$ cat src/rtl/multi_player_match_game.sv
// N-player timed sequence-matching game core: LFSR target, per-round countdown, first correct guesser scores.
// Optional build define LOCKOUT_EN: a wrong guess locks that player out for the rest of the round.
module multi_player_match_game #(
    parameter int          NUM_PLAYERS  = 4,
    parameter int          DATA_W       = 4,
    parameter int          SCORE_W      = 4,
    parameter int          ROUND_CYCLES = 1000,
    parameter int          NUM_ROUNDS   = 9,
    parameter int          WIN_SCORE    = 5,
    parameter logic [15:0] LFSR_SEED    = 16'hACE1,
    localparam int         TL_W         = $clog2(ROUND_CYCLES)
) (
    input  logic                           Clk,
    input  logic                           Rst,
    input  logic                           Start,
    input  logic [NUM_PLAYERS*DATA_W-1:0]  Guess,
    input  logic [NUM_PLAYERS-1:0]         GuessVld,
    output logic [DATA_W-1:0]              Target,
    output logic [NUM_PLAYERS*SCORE_W-1:0] Scores,
    output logic [7:0]                     RoundCnt,
    output logic [TL_W-1:0]                TimeLeft,
    output logic                           Busy,
    output logic                           RoundPt,
    output logic [2:0]                     RoundPtIdx,
    output logic [2:0]                     Winner,
    output logic                           WinVld,
    output logic                           Tie,
    output logic [2:0]                     State
);

    // Handshake: Start and GuessVld are single-cycle strobes with no backpressure; a
    // strobe is consumed on the edge it is sampled in an accepting state, otherwise dropped.
    // RoundPt is a one-cycle strobe qualifying RoundPtIdx; WinVld is a level qualifying Winner/Tie.

    typedef enum logic [2:0] {
        S_IDLE  = 3'd0,
        S_LOAD  = 3'd1,
        S_ROUND = 3'd2,
        S_SCORE = 3'd3,
        S_DONE  = 3'd4
    } state_t;

    state_t state;
    state_t state_next;

    logic [15:0]            lfsr;
    logic [NUM_PLAYERS-1:0] eq;
    logic [NUM_PLAYERS-1:0] vld_eff;
    logic [NUM_PLAYERS-1:0] match;
    logic                   all_locked;
    logic                   hit;
    logic [2:0]             hit_idx;
    logic [SCORE_W-1:0]     score [NUM_PLAYERS];
    logic [SCORE_W-1:0]     max_score;
    logic [2:0]             max_idx;
    logic [3:0]             max_cnt;
    logic                   game_end;

    // Fibonacci LFSR, taps 16,14,13,11; free-running outside reset
    always_ff @(posedge Clk) begin
        if (Rst) begin
            lfsr <= LFSR_SEED;
        end else begin
            lfsr <= {lfsr[14:0], lfsr[15] ^ lfsr[13] ^ lfsr[12] ^ lfsr[10]};
        end
    end

`ifdef LOCKOUT_EN
    logic [NUM_PLAYERS-1:0] locked;

    always_ff @(posedge Clk) begin
        if (Rst || state == S_LOAD) begin
            locked <= '0;
        end else if (state == S_ROUND) begin
            locked <= locked | (vld_eff & ~eq);
        end
    end

    assign vld_eff    = GuessVld & ~locked;
    assign all_locked = &locked;
`else
    assign vld_eff    = GuessVld;
    assign all_locked = 1'b0;
`endif

    always_comb begin
        eq = '0;
        for (int i = 0; i < NUM_PLAYERS; i++) begin
            eq[i] = (Guess[i*DATA_W +: DATA_W] == Target);
        end
    end

    assign match = (state == S_ROUND) ? (vld_eff & eq) : '0;

    // Scan from the top so the lowest matching index is the one left standing
    always_comb begin
        hit     = 1'b0;
        hit_idx = '0;
        for (int i = NUM_PLAYERS - 1; i >= 0; i--) begin
            if (match[i]) begin
                hit     = 1'b1;
                hit_idx = 3'(i);
            end
        end
    end

    always_comb begin
        max_score = score[0];
        max_idx   = '0;
        for (int i = 1; i < NUM_PLAYERS; i++) begin
            if (score[i] > max_score) begin
                max_score = score[i];
                max_idx   = 3'(i);
            end
        end
        max_cnt = '0;
        for (int i = 0; i < NUM_PLAYERS; i++) begin
            if (score[i] == max_score) begin
                max_cnt = max_cnt + 4'd1;
            end
        end
    end

    assign game_end = (max_score >= SCORE_W'(WIN_SCORE)) || (RoundCnt == 8'(NUM_ROUNDS));

    always_ff @(posedge Clk) begin
        if (Rst) begin
            state <= S_IDLE;
        end else begin
            state <= state_next;
        end
    end

    always_comb begin
        state_next = state;
        case (state)
            S_IDLE, S_DONE: begin
                if (Start) begin
                    state_next = S_LOAD;
                end
            end
            S_LOAD: begin
                state_next = S_ROUND;
            end
            S_ROUND: begin
                if (hit || TimeLeft == '0 || all_locked) begin
                    state_next = S_SCORE;
                end
            end
            S_SCORE: begin
                state_next = game_end ? S_DONE : S_LOAD;
            end
            default: begin
                state_next = S_IDLE;
            end
        endcase
    end

    always_comb begin
        Busy  = (state == S_LOAD) || (state == S_ROUND) || (state == S_SCORE);
        State = state;
    end

    always_comb begin
        Scores = '0;
        for (int i = 0; i < NUM_PLAYERS; i++) begin
            Scores[i*SCORE_W +: SCORE_W] = score[i];
        end
    end

    always_ff @(posedge Clk) begin
        if (Rst) begin
            Target     <= '0;
            RoundCnt   <= '0;
            TimeLeft   <= '0;
            RoundPt    <= 1'b0;
            RoundPtIdx <= '0;
            Winner     <= '0;
            WinVld     <= 1'b0;
            Tie        <= 1'b0;
            for (int i = 0; i < NUM_PLAYERS; i++) begin
                score[i] <= '0;
            end
        end else begin
            RoundPt    <= 1'b0;
            RoundPtIdx <= '0;
            case (state)
                S_IDLE, S_DONE: begin
                    if (Start) begin
                        RoundCnt <= '0;
                        Winner   <= '0;
                        WinVld   <= 1'b0;
                        Tie      <= 1'b0;
                        for (int i = 0; i < NUM_PLAYERS; i++) begin
                            score[i] <= '0;
                        end
                    end
                end
                S_LOAD: begin
                    Target   <= lfsr[DATA_W-1:0];
                    TimeLeft <= TL_W'(ROUND_CYCLES - 1);
                    RoundCnt <= RoundCnt + 8'd1;
                end
                S_ROUND: begin
                    if (hit) begin
                        RoundPt    <= 1'b1;
                        RoundPtIdx <= hit_idx;
                        for (int i = 0; i < NUM_PLAYERS; i++) begin
                            if (hit_idx == 3'(i) && score[i] != '1) begin
                                score[i] <= score[i] + 1'b1;
                            end
                        end
                    end else if (TimeLeft != '0 && !all_locked) begin
                        TimeLeft <= TimeLeft - 1'b1;
                    end
                end
                S_SCORE: begin
                    if (game_end) begin
                        WinVld <= 1'b1;
                        Winner <= max_idx;
                        Tie    <= (max_cnt > 4'd1);
                    end
                end
                default: begin
                end
            endcase
        end
    end

endmodule

$ cat config.mk
export PLATFORM = ihp-sg13g2
export DESIGN_NAME = multi_player_match_game
export DESIGN_NICKNAME = d
export VERILOG_FILES = /design/src/rtl/multi_player_match_game.sv
export SDC_FILE = /design/constraint.sdc
export NUM_CORES = 1
export LEC_CHECK = 0
export BUFFER_PORTS_ARGS = -buffer_cell sg13g2_buf_1
export CAP_MARGIN = 10
export CORE_AREA = 24 24 146 149
export CTS_CLUSTER_SIZE = 4
export DETAILED_ROUTE_END_ITERATION = 6
export DIE_AREA = 0 0 170 173
export PLACE_DENSITY = 0.77
export SLEW_MARGIN = 5
export SYNTH_ARGS = -nofsm -noshare
export SYNTH_HDL_FRONTEND = slang
export SYNTH_SLANG_ARGS = --single-unit
$ cat constraint.sdc
create_clock -name Clk -period 2.2 [get_ports Clk]
set_clock_uncertainty 0.2 [all_clocks]
set_input_delay 0 -clock Clk [delete_from_list [all_inputs] [get_ports Clk]]
set_output_delay 0 -clock Clk [all_outputs]
set_load 0.03 [all_outputs]
==> results of run 1 <==
## registers in the layout, indices dropped and copies added, names as in the netlist, 2 cells and up
name,flops
lfsr,16
Target,4
score,16
Winner,2
TimeLeft,10
RoundCnt,8
RoundPtIdx,2
State,3
## cell families after synthesis
kind of cell | after synthesis | synth area share
simple gates | 233 | 0.2807
flops | 64 | 0.4177
mux | 2 | 0.005076
buf+inv | 62 | 0.07107
xor+xnor | 36 | 0.06962
other cells | 2 | 0.001934
compound gates | 114 | 0.1539
## worst max-delay path by stage
stage | startpoint | slack [ps] | end
floorplan | score[1][2]$_SDFFCE_PN0P_ | -180 | Tie$_SDFFE_PP0P_
global placement | score[1][2]$_SDFFCE_PN0P_ | -80 | Tie$_SDFFE_PP0P_
detailed placement | score[0][3]$_SDFFCE_PN0P_ | -210 | Tie$_SDFFE_PP0P_
CTS | score[0][2]$_SDFFCE_PN0P_ | -180 | Tie$_SDFFE_PP0P_
global route | score[0][3]$_SDFFCE_PN0P_ | -410 | Tie$_SDFFE_PP0P_
finish | score[0][3]$_SDFFCE_PN0P_ | -280 | Tie$_SDFFE_PP0P_
## power by group
group	switching, uW	internal [uW]
Combinational	451	250
Sequential	75.5	1720
Clock	349	623
## tightest hold or removal path: cells and delay by family
kind | cells | cell delay, ps
and+or+nand+nor | 3 | 310
buffers and inverters | 1 | 60
xor gates and xnor gates | 1 | 70
AOI/OAI and AO/OA | 1 | 80
## what timing repair did
item / CTS / global route
setup buffers: 18 / 10
gates resized for setup: 4 / 11
hold buffers: 13 / 1
pin swaps: 20 / 12
hold endpoints to repair: 27 / 1
cloned: 0 / 0
setup endpoints to repair: 6 / 28
## per-layer routing
layer,global-route usage,share of wire,routed length [um]
Metal2,0.2283,0.57,10320
Metal3,0.1063,0.36,6487
Metal4,0.004335,0.074,1340
Metal5,0,0.0023,41
## final cells by class
| type | instances | area (um^2) |
|---|---|---|
| Fill cell | 760 | 4912 |
| Tie cell | 66 | 479.0 |
| Multi-Input combinational cell | 385 | 3886 |
| Inverter | 21 | 114.3 |
| Timing Repair Buffer | 211 | 1711 |
| Sequential cell | 64 | 3144 |
| Clock buffer | 32 | 500.8 |
## cells in the final DEF (no fill, tap or decap), types with 21 or more instances in the layout
| master | n |
|---|---|
| inv_1 | 21 |
| dfrbpq_1 | 59 |
| a21oi_1 | 34 |
| buf_1 | 204 |
| nand2_1 | 39 |
| o21ai_1 | 45 |
| tiehi | 64 |
| nor2_1 | 51 |
## through the flow
step | cells | utilization | cell area (um^2) | worst slack [ps] | total power, uW
2_1_floorplan | 577 | - | 7989 | -179.1 | 2246
3_3_place_gp | 709 | 0.6004 | 8854 | -84.40 | 2426
3_5_place_dp | 709 | 0.6004 | 8854 | -210.7 | 2449
4_1_cts | 768 | 0.6569 | 9687 | -184.3 | 3429
5_1_grt | 779 | 0.6670 | 9836 | -414.4 | 3629
6_report | 779 | 0.6670 | 9836 | -283.6 | 3468
==> flow_summary.toml, run 1 <==
[run]
maxCapViolations = 0

[hold_path]
hp-start = "Guess[8]"
hp-class = "in -> reg"
whs_endpoint = "score[3][2]$_SDFFCE_PN0P_"
min_path_cells = 6

[logic_synthesis]
synth_most_common_cell = "dfrbpq_1"
syn_avg_cell_area_um2 = 14.63
synth.distinct_cells = 36
seq_area_frac_synth = 0.4177
synth_area_um2 = 7506
synthFlopType = "dfrbpq_1"
yosysTopAreaCellShare = 0.4177
yosys_warnings = 1
ys_top_cells_by_area = "dfrbpq_1 (42%), o21ai_1 (5.4%), nor2_1 (5.0%)"
synthCells = 513
synth_common_cells = "dfrbpq_1 (64), nor2_1 (52), o21ai_1 (45), nand2_1 (43), a21oi_1 (34)"
synth-seq-cells = 64
synth_top_area_cell = "dfrbpq_1"

[global_route]
grt_remaining_overflow = 0
grt_max_degree = 17
grt_antenna_before_repair = 0
grt_pass1_wl_mm = 27.92
grt.total_usage = 0.08148
grt_pass1_vias = 4315

[pwr]
cellLeakagePower_uw = 0.3587
ir_worst_vdd_mv = 5.746
p_per_area_nw_per_um2 = 352.6

[worst_setup_path]
rr_startpoint = "score[0][3]$_SDFFCE_PN0P_"
cp_cell_sequence = "buf_2 > or2_2 > nor3_1 > a221oi_1 > buf_1 > o21ai_1 > buf_1 > nand3_1 > a21oi_1 > a21oi_1 > a22oi_1 > a22oi_1 > nor4_2 > a221oi_1 > a221oi_1"
worst_setup_path_end_kind = "flip-flop"
regToRegEndpoint = "Tie$_SDFFE_PP0P_"
regToRegSetupSlack_ps = -280
crit_fanout = 7
crit_required_ps = 2190
r2r_cells = 15
crit_top_cell = "a221oi_1"
max_stage_delay_ps = 210
cp_num_cells = 15
start_kind = "flip-flop"
critPathSlowestCell = "dfrbpq_2"
worstSetupPathType = "reg -> reg"
critical_path_buf_inv_count = 3
path_delay_family = "compound AO/OA/AOI/OAI gates"
worstPathArrival_ps = 2470

[die]
tap_cells = 0
core_area_um2 = 14750
die_y_um = 173
ios = 74
initial_core_util = 0.5090
die_area_um2 = 29410
die_w_um = 170
num_rows = 32

[final_layout]
layout-drive-gt1-share = 0.05905
diodes = 0
final_nets = 789
syn2layout_area_growth_pct = 31.04

[sta]
finalSetupViolations = 6
drv_fanout = 1
tns_ps = -653.4
fin_crit_ps = 2484
slew_viol_final = 0
grt_setup_unrepaired = "yes"
worst_pin_slew_ps = 244.0
period_share = 1.129
slew_headroom = 0.9027
finalHoldViolations = 0
holdWs_ps = 24.11
setup_ws_ps = -283.6
max_freq_mhz = 402.6

[route]
drc_errors = 0
ant_nets = 0
routedWlPerCell_um = 23.35
drt-total-wl_mm = 18.19
via_per_inst = 5.831
firstDrtPassIters = 5
via_count = 4542
first_iter_violations = 346

[clock_network]
cts.sinks = 64
cts_tree = "built"
cts-root-buf = "buf_4"
clk_latency_ps = 330
cts_buffers = 17
htree_levels = 4
cts_buffer_depth = 2
clkTransAtPathRegs_ps = 30

[place]
io_buffers = 71
dp.final_hpwl_mm = 13.66
place.gp.congestion = 0.5227

[outcome]
outcome = "finished with violations"
violations = "fanout limit, setup timing"
No activity file was read; power rests on OpenSTA's default activity.
==> inputs of run 2 (changes only) <==
--- a/config.mk
+++ b/config.mk
@@ -7,11 +7,13 @@
 export LEC_CHECK = 0
 export BUFFER_PORTS_ARGS = -buffer_cell sg13g2_buf_1
 export CAP_MARGIN = 10
-export CORE_AREA = 24 24 146 149
+export CELL_PAD_IN_SITES_DETAIL_PLACEMENT = 1
+export CELL_PAD_IN_SITES_GLOBAL_PLACEMENT = 1
+export CORE_AREA = 24 24 161 164
 export CTS_CLUSTER_SIZE = 4
 export DETAILED_ROUTE_END_ITERATION = 6
-export DIE_AREA = 0 0 170 173
-export PLACE_DENSITY = 0.77
+export DIE_AREA = 0 0 185 188
+export PLACE_DENSITY_LB_ADDON = 0.1
 export SLEW_MARGIN = 5
 export SYNTH_ARGS = -nofsm -noshare
 export SYNTH_HDL_FRONTEND = slang
==> flow_summary.toml, run 2 (same netlist as run 1, synthesis figures left out) <==
[outcome]
outcome = "finished with violations"
violations = "hold timing, fanout limit, setup timing"

[die]
die_w_um = 185
initial_core_util = 0.4032
die_y_um = 188
num_rows = 36
ios = 74
tap_cells = 0
die_area_um2 = 34780
core_area_um2 = 18620

[final_layout]
stdcell_count = 779
mostFrequentLayoutCell = "buf_1"
syn2layout_area_growth_pct = 31.35
reg_top3 = "lfsr x16, score x16, TimeLeft x10"
final_nets = 789
layout-drive-gt1-share = 0.08087
diodes = 0
design_area_um2 = 9859
final_cell_mix = "buf_1 (196), tiehi (64), dfrbpq_1 (59), nor2_1 (51), o21ai_1 (45)"

[place]
dp.final_hpwl_mm = 15.25
place.gp.congestion = 0.4979
io_buffers = 71
place_inst = 710
place_area_um2 = 8854

[pwr]
pwr-share-comb = 0.195
cellLeakagePower_uw = 0.5167
p_per_area_nw_per_um2 = 349.5
clkPwrFrac = 0.284
power_frac_seq = 0.521
ir_worst_vdd_mv = 5.836
intPower_uw = 2582
p_switching_uw = 863.1
finalPower_uw = 3446
switching_share = 0.2505

[clock_network]
cts_buffer_depth = 2
cts-root-buf = "buf_4"
htree_levels = 4
cts.sinks = 64
cts_tree = "built"
clkTransAtPathRegs_ps = 30
clk_latency_ps = 340
cts_buffers = 17

[route]
via_count = 4395
routedWlPerCell_um = 24.69
via_per_inst = 5.642
ant_nets = 0
wl_metal3_mm = 7.151
drt-total-wl_mm = 19.23
first_iter_violations = 219
metal4_length_um = 590
top_layer_used = "Metal4"
drc_errors = 0
firstDrtPassIters = 4
wl_metal2_mm = 11.49

[global_route]
grt_pass1_vias = 4499
grt_remaining_overflow = 0
grt_antenna_before_repair = 0
grt_pass1_wl_mm = 30.20
grt.total_usage = 0.07575
grt_max_degree = 17

[worst_setup_path]
worstPathArrival_ps = 2420
worstSetupPathType = "reg -> reg"
crit_required_ps = 2190
start_kind = "flip-flop"
regToRegSetupSlack_ps = -220
crit_fanout = 7
worst_setup_path_end_kind = "flip-flop"

[run]
maxCapViolations = 0

[sta]
finalSetupViolations = 6
period_share = 1.102
worst_pin_slew_ps = 267.0
grt_setup_unrepaired = "yes"
slew_headroom = 0.8935
drv_fanout = 1
finalHoldViolations = 1
max_freq_mhz = 412.5
fin_crit_ps = 2424
slew_viol_final = 0
holdWs_ps = -9.695
setup_ws_ps = -224.2

[hold_path]
hp-class = "in -> reg"
[run 2: changes by cell type in the layout (fill, tap and decap cells not counted), sizes merged]
cell and delta:
buf +1, dlygate4sd2 -1
[run 2: worst paths after layout]
path	startpoint	end	cells past startpoint
min	Guess[13]	score[3][2]$_SDFFCE_PN0P_	6
max reg2reg	score[1][3]$_SDFFCE_PN0P_	Tie$_SDFFE_PP0P_	13
max	score[1][3]$_SDFFCE_PN0P_	Tie$_SDFFE_PP0P_	13
min reg2reg	lfsr[8]$_SDFF_PP0_	lfsr[9]$_SDFF_PP0_	1
[run 2: final cells by class]
| cell class | instances | area [um^2] |
|---|---|---|
| Clock buffer | 32 | 500.8 |
| Fill cell | 1362 | 8756 |
| Inverter | 21 | 114.3 |
| Multi-Input combinational cell | 385 | 3926 |
| Sequential cell | 64 | 3144 |
| Tie cell | 66 | 479.0 |
| Timing Repair Buffer | 211 | 1695 |
[run 2: per-stage QoR]
stage / setup slack (ps) / utilization / setup TNS, ps
2_1_floorplan: -179.1 / - / -204.9
3_3_place_gp: -136.3 / 0.4756 / -248.4
3_5_place_dp: -262.0 / 0.4756 / -945.9
4_1_cts: -201.5 / 0.5206 / -617.3
5_1_grt: -382.2 / 0.5296 / -1815
6_report: -224.2 / 0.5296 / -991.5
[run 2: timing repair]
item,4_1_cts,5_1_grt
resized for setup,7,18
setup buffers,14,12
hold endpoints to repair,34,0
endpoints found under the setup margin,6,25
hold buffers,13,0
pin swaps,28,18
[run 2: power by group through the flow]
stage	registers (uW)	clock network [uW]	logic (uW)
after floorplan	1870	0	374
after global placement	1800	0	636
after CTS	1790	1000	667
final	1790	980	672
after detailed placement	1810	0	652
after global routing	1810	1060	754
[run 2: layer usage]
| layer | vias up | GRT usage |
|---|---|---|
| Metal3 | 100 | 0.1022 |
| Metal5 | - | 0 |
| Metal4 | 0 | 0.0005062 |
| Metal2 | 2026 | 0.2115 |
| Metal1 | 2269 | - |
[run 2: critical path, cell delays in order, from the launching register on]
cell	delay, ps
dfrbpq_2	220
xnor2_1	160
nand4_1	170
and3_1	110
a22oi_1	150
a221oi_1	140
nor4_2	180
buf_8	120
a21o_1	100
a22oi_1	140
xor2_1	140
nor4_2	170
a221oi_1	120
a221oi_1	150
==> inputs of run 3 (changes only) <==
--- a/config.mk
+++ b/config.mk
@@ -9,10 +9,10 @@
 export CAP_MARGIN = 10
 export CELL_PAD_IN_SITES_DETAIL_PLACEMENT = 1
 export CELL_PAD_IN_SITES_GLOBAL_PLACEMENT = 1
-export CORE_AREA = 24 24 161 164
+export CORE_AREA = 24 24 177 150
 export CTS_CLUSTER_SIZE = 4
 export DETAILED_ROUTE_END_ITERATION = 6
-export DIE_AREA = 0 0 185 188
+export DIE_AREA = 0 0 201 174
 export PLACE_DENSITY_LB_ADDON = 0.1
 export SLEW_MARGIN = 5
 export SYNTH_ARGS = -nofsm -noshare
==> constraint.sdc (replaced) <==
create_clock -name Clk -period 2.1 [get_ports Clk]
set_clock_uncertainty 0.2 [all_clocks]
set_input_delay 0 -clock Clk [delete_from_list [all_inputs] [get_ports Clk]]
set_output_delay 0 -clock Clk [all_outputs]
set_load 0.03 [all_outputs]
==> flow_summary.toml, run 3 (same netlist as run 1, synthesis figures left out) <==
[outcome]
outcome = "finished with violations"
violations = "hold timing, fanout limit, setup timing"

[global_route]
grt_max_degree = 17
grt.total_usage = 0.07732
grt_pass1_wl_mm = 31.10
grt_antenna_before_repair = 0
grt_pass1_vias = 4666
grt_remaining_overflow = 0

[final_layout]
mostFrequentLayoutCell = "buf_1"
syn2layout_area_growth_pct = 38.58
final_nets = 797
reg_top3 = "lfsr x16, score x16, TimeLeft x10"
stdcell_count = 787
layout-drive-gt1-share = 0.08640
design_area_um2 = 10400
final_cell_mix = "buf_1 (202), tiehi (64), dfrbpq_1 (59), nor2_1 (50), o21ai_1 (45)"
diodes = 0

[clock_network]
clkTransAtPathRegs_ps = 30
cts_tree = "built"
cts.sinks = 64
cts_buffers = 17
clk_latency_ps = 290
cts_buffer_depth = 2
htree_levels = 4
cts-root-buf = "buf_8"

[route]
ant_nets = 0
drc_errors = 0
via_count = 4395
via_per_inst = 5.584
routedWlPerCell_um = 25.59
drt-total-wl_mm = 20.14
firstDrtPassIters = 4
first_iter_violations = 255

[sta]
fin_crit_ps = 2447
setup_ws_ps = -346.6
finalHoldViolations = 1
period_share = 1.165
worst_pin_slew_ps = 291.7
finalSetupViolations = 6
max_freq_mhz = 408.7
drv_fanout = 1
holdWs_ps = -0.7765
grt_setup_unrepaired = "yes"
slew_headroom = 0.8837
slew_viol_final = 0

[place]
place.gp.congestion = 0.5396
place_inst = 712
io_buffers = 71
place_area_um2 = 8936
dpl_worst_slack_ps = -334.5
dp.final_hpwl_mm = 15.55

[die]
num_rows = 32
die_y_um = 174
tap_cells = 0
ios = 74
core_area_um2 = 18460
die_w_um = 201
die_area_um2 = 34970
initial_core_util = 0.4065

[worst_setup_path]
worst_setup_path_end_kind = "flip-flop"
worstSetupPathType = "reg -> reg"
critPathSlowestCell = "dfrbpq_2"
rr_startpoint = "score[0][3]$_SDFFCE_PN0P_"
path_delay_family = "compound AO/OA/AOI/OAI gates"
crit_required_ps = 2050
cp_cell_sequence = "buf_1 > buf_8 > nand2_1 > o21ai_1 > o21ai_1 > o21ai_1 > buf_1 > and3_1 > nor4_2 > buf_8 > buf_1 > a21o_1 > a221oi_1 > o21ai_1 > buf_1 > a21o_1 > a221oi_1"
crit_fanout = 7
critical_path_buf_inv_count = 6
regToRegSetupSlack_ps = -350
regToRegEndpoint = "Tie$_SDFFE_PP0P_"
max_stage_delay_ps = 220
start_kind = "flip-flop"
r2r_cells = 17
worstPathArrival_ps = 2400

[hold_path]
hp-class = "in -> reg"
whs_endpoint = "RoundPt$_SDFF_PP0_"
min_path_cells = 6
hp-start = "Guess[1]"

[pwr]
finalPower_uw = 4283
cellLeakagePower_uw = 0.4810
ir_worst_vdd_mv = 7.617
p_per_area_nw_per_um2 = 411.7

[run]
maxCapViolations = 0
## run 3: cell types whose count changed in the layout (fill, tap and decap cells not counted), sizes merged
cell / change
buf: +8
## run 3: tightest hold or removal path, stage by stage
cell     delay [ps]
buf_1            60
xnor2_1          60
and3_2          120
nor3_2           90
buf_1           100
nor2_1           30
## run 3: worst max-delay path by stage
stage | start | to | cells past startpoint
after floorplan | score[1][2]$_SDFFCE_PN0P_ | Tie$_SDFFE_PP0P_ | 13
after global placement | score[0][3]$_SDFFCE_PN0P_ | Tie$_SDFFE_PP0P_ | 15
after detailed placement | score[0][3]$_SDFFCE_PN0P_ | Tie$_SDFFE_PP0P_ | 14
after CTS | score[1][2]$_SDFFCE_PN0P_ | Tie$_SDFFE_PP0P_ | 14
after global routing | score[0][3]$_SDFFCE_PN0P_ | Tie$_SDFFE_PP0P_ | 17
final | score[0][3]$_SDFFCE_PN0P_ | Tie$_SDFFE_PP0P_ | 17
## run 3: power by group
group / total (uW) / internal [uW] / switching, uW
sequential: 1880 / 1800 / 79.6
clock: 1690 / 1220 / 469
combinational: 713 / 259 / 453
## run 3: timing repair
item / CTS / global route
endpoints found under the setup margin: 6 / 16
endpoints found under the hold margin: 19 / 0
pin swaps: 20 / 23
hold buffers: 13 / 0
gates resized for setup: 14 / 15
setup buffers: 15 / 18
## run 3: area by class of cell
| class | instances | area, um^2 |
|---|---|---|
| clock buffer | 32 | 858.2 |
| inverter | 21 | 116.1 |
| fill | 1325 | 8061 |
| timing repair buffer | 219 | 1878 |
| tie | 66 | 479.0 |
| multi-input combinational | 385 | 3926 |
| sequential | 64 | 3144 |
## run 3: per-layer routing
layer,routed length [um],GRT usage
Metal2,10200,0.1823
Metal4,495,0.0007457
Metal3,9441,0.1309
Metal5,0,0
## run 3: metrics by stage
stage | TNS [ps] | util | hold slack [ps]
6_report | -1606 | 0.5634 | -0.7765
5_1_grt | -2572 | 0.5634 | 38.31
4_1_cts | -1007 | 0.5532 | 37.06
3_5_place_dp | -1193 | 0.4840 | 53.29
3_3_place_gp | -684.3 | 0.4840 | 47.85
2_1_floorplan | -404.9 | - | -56.18
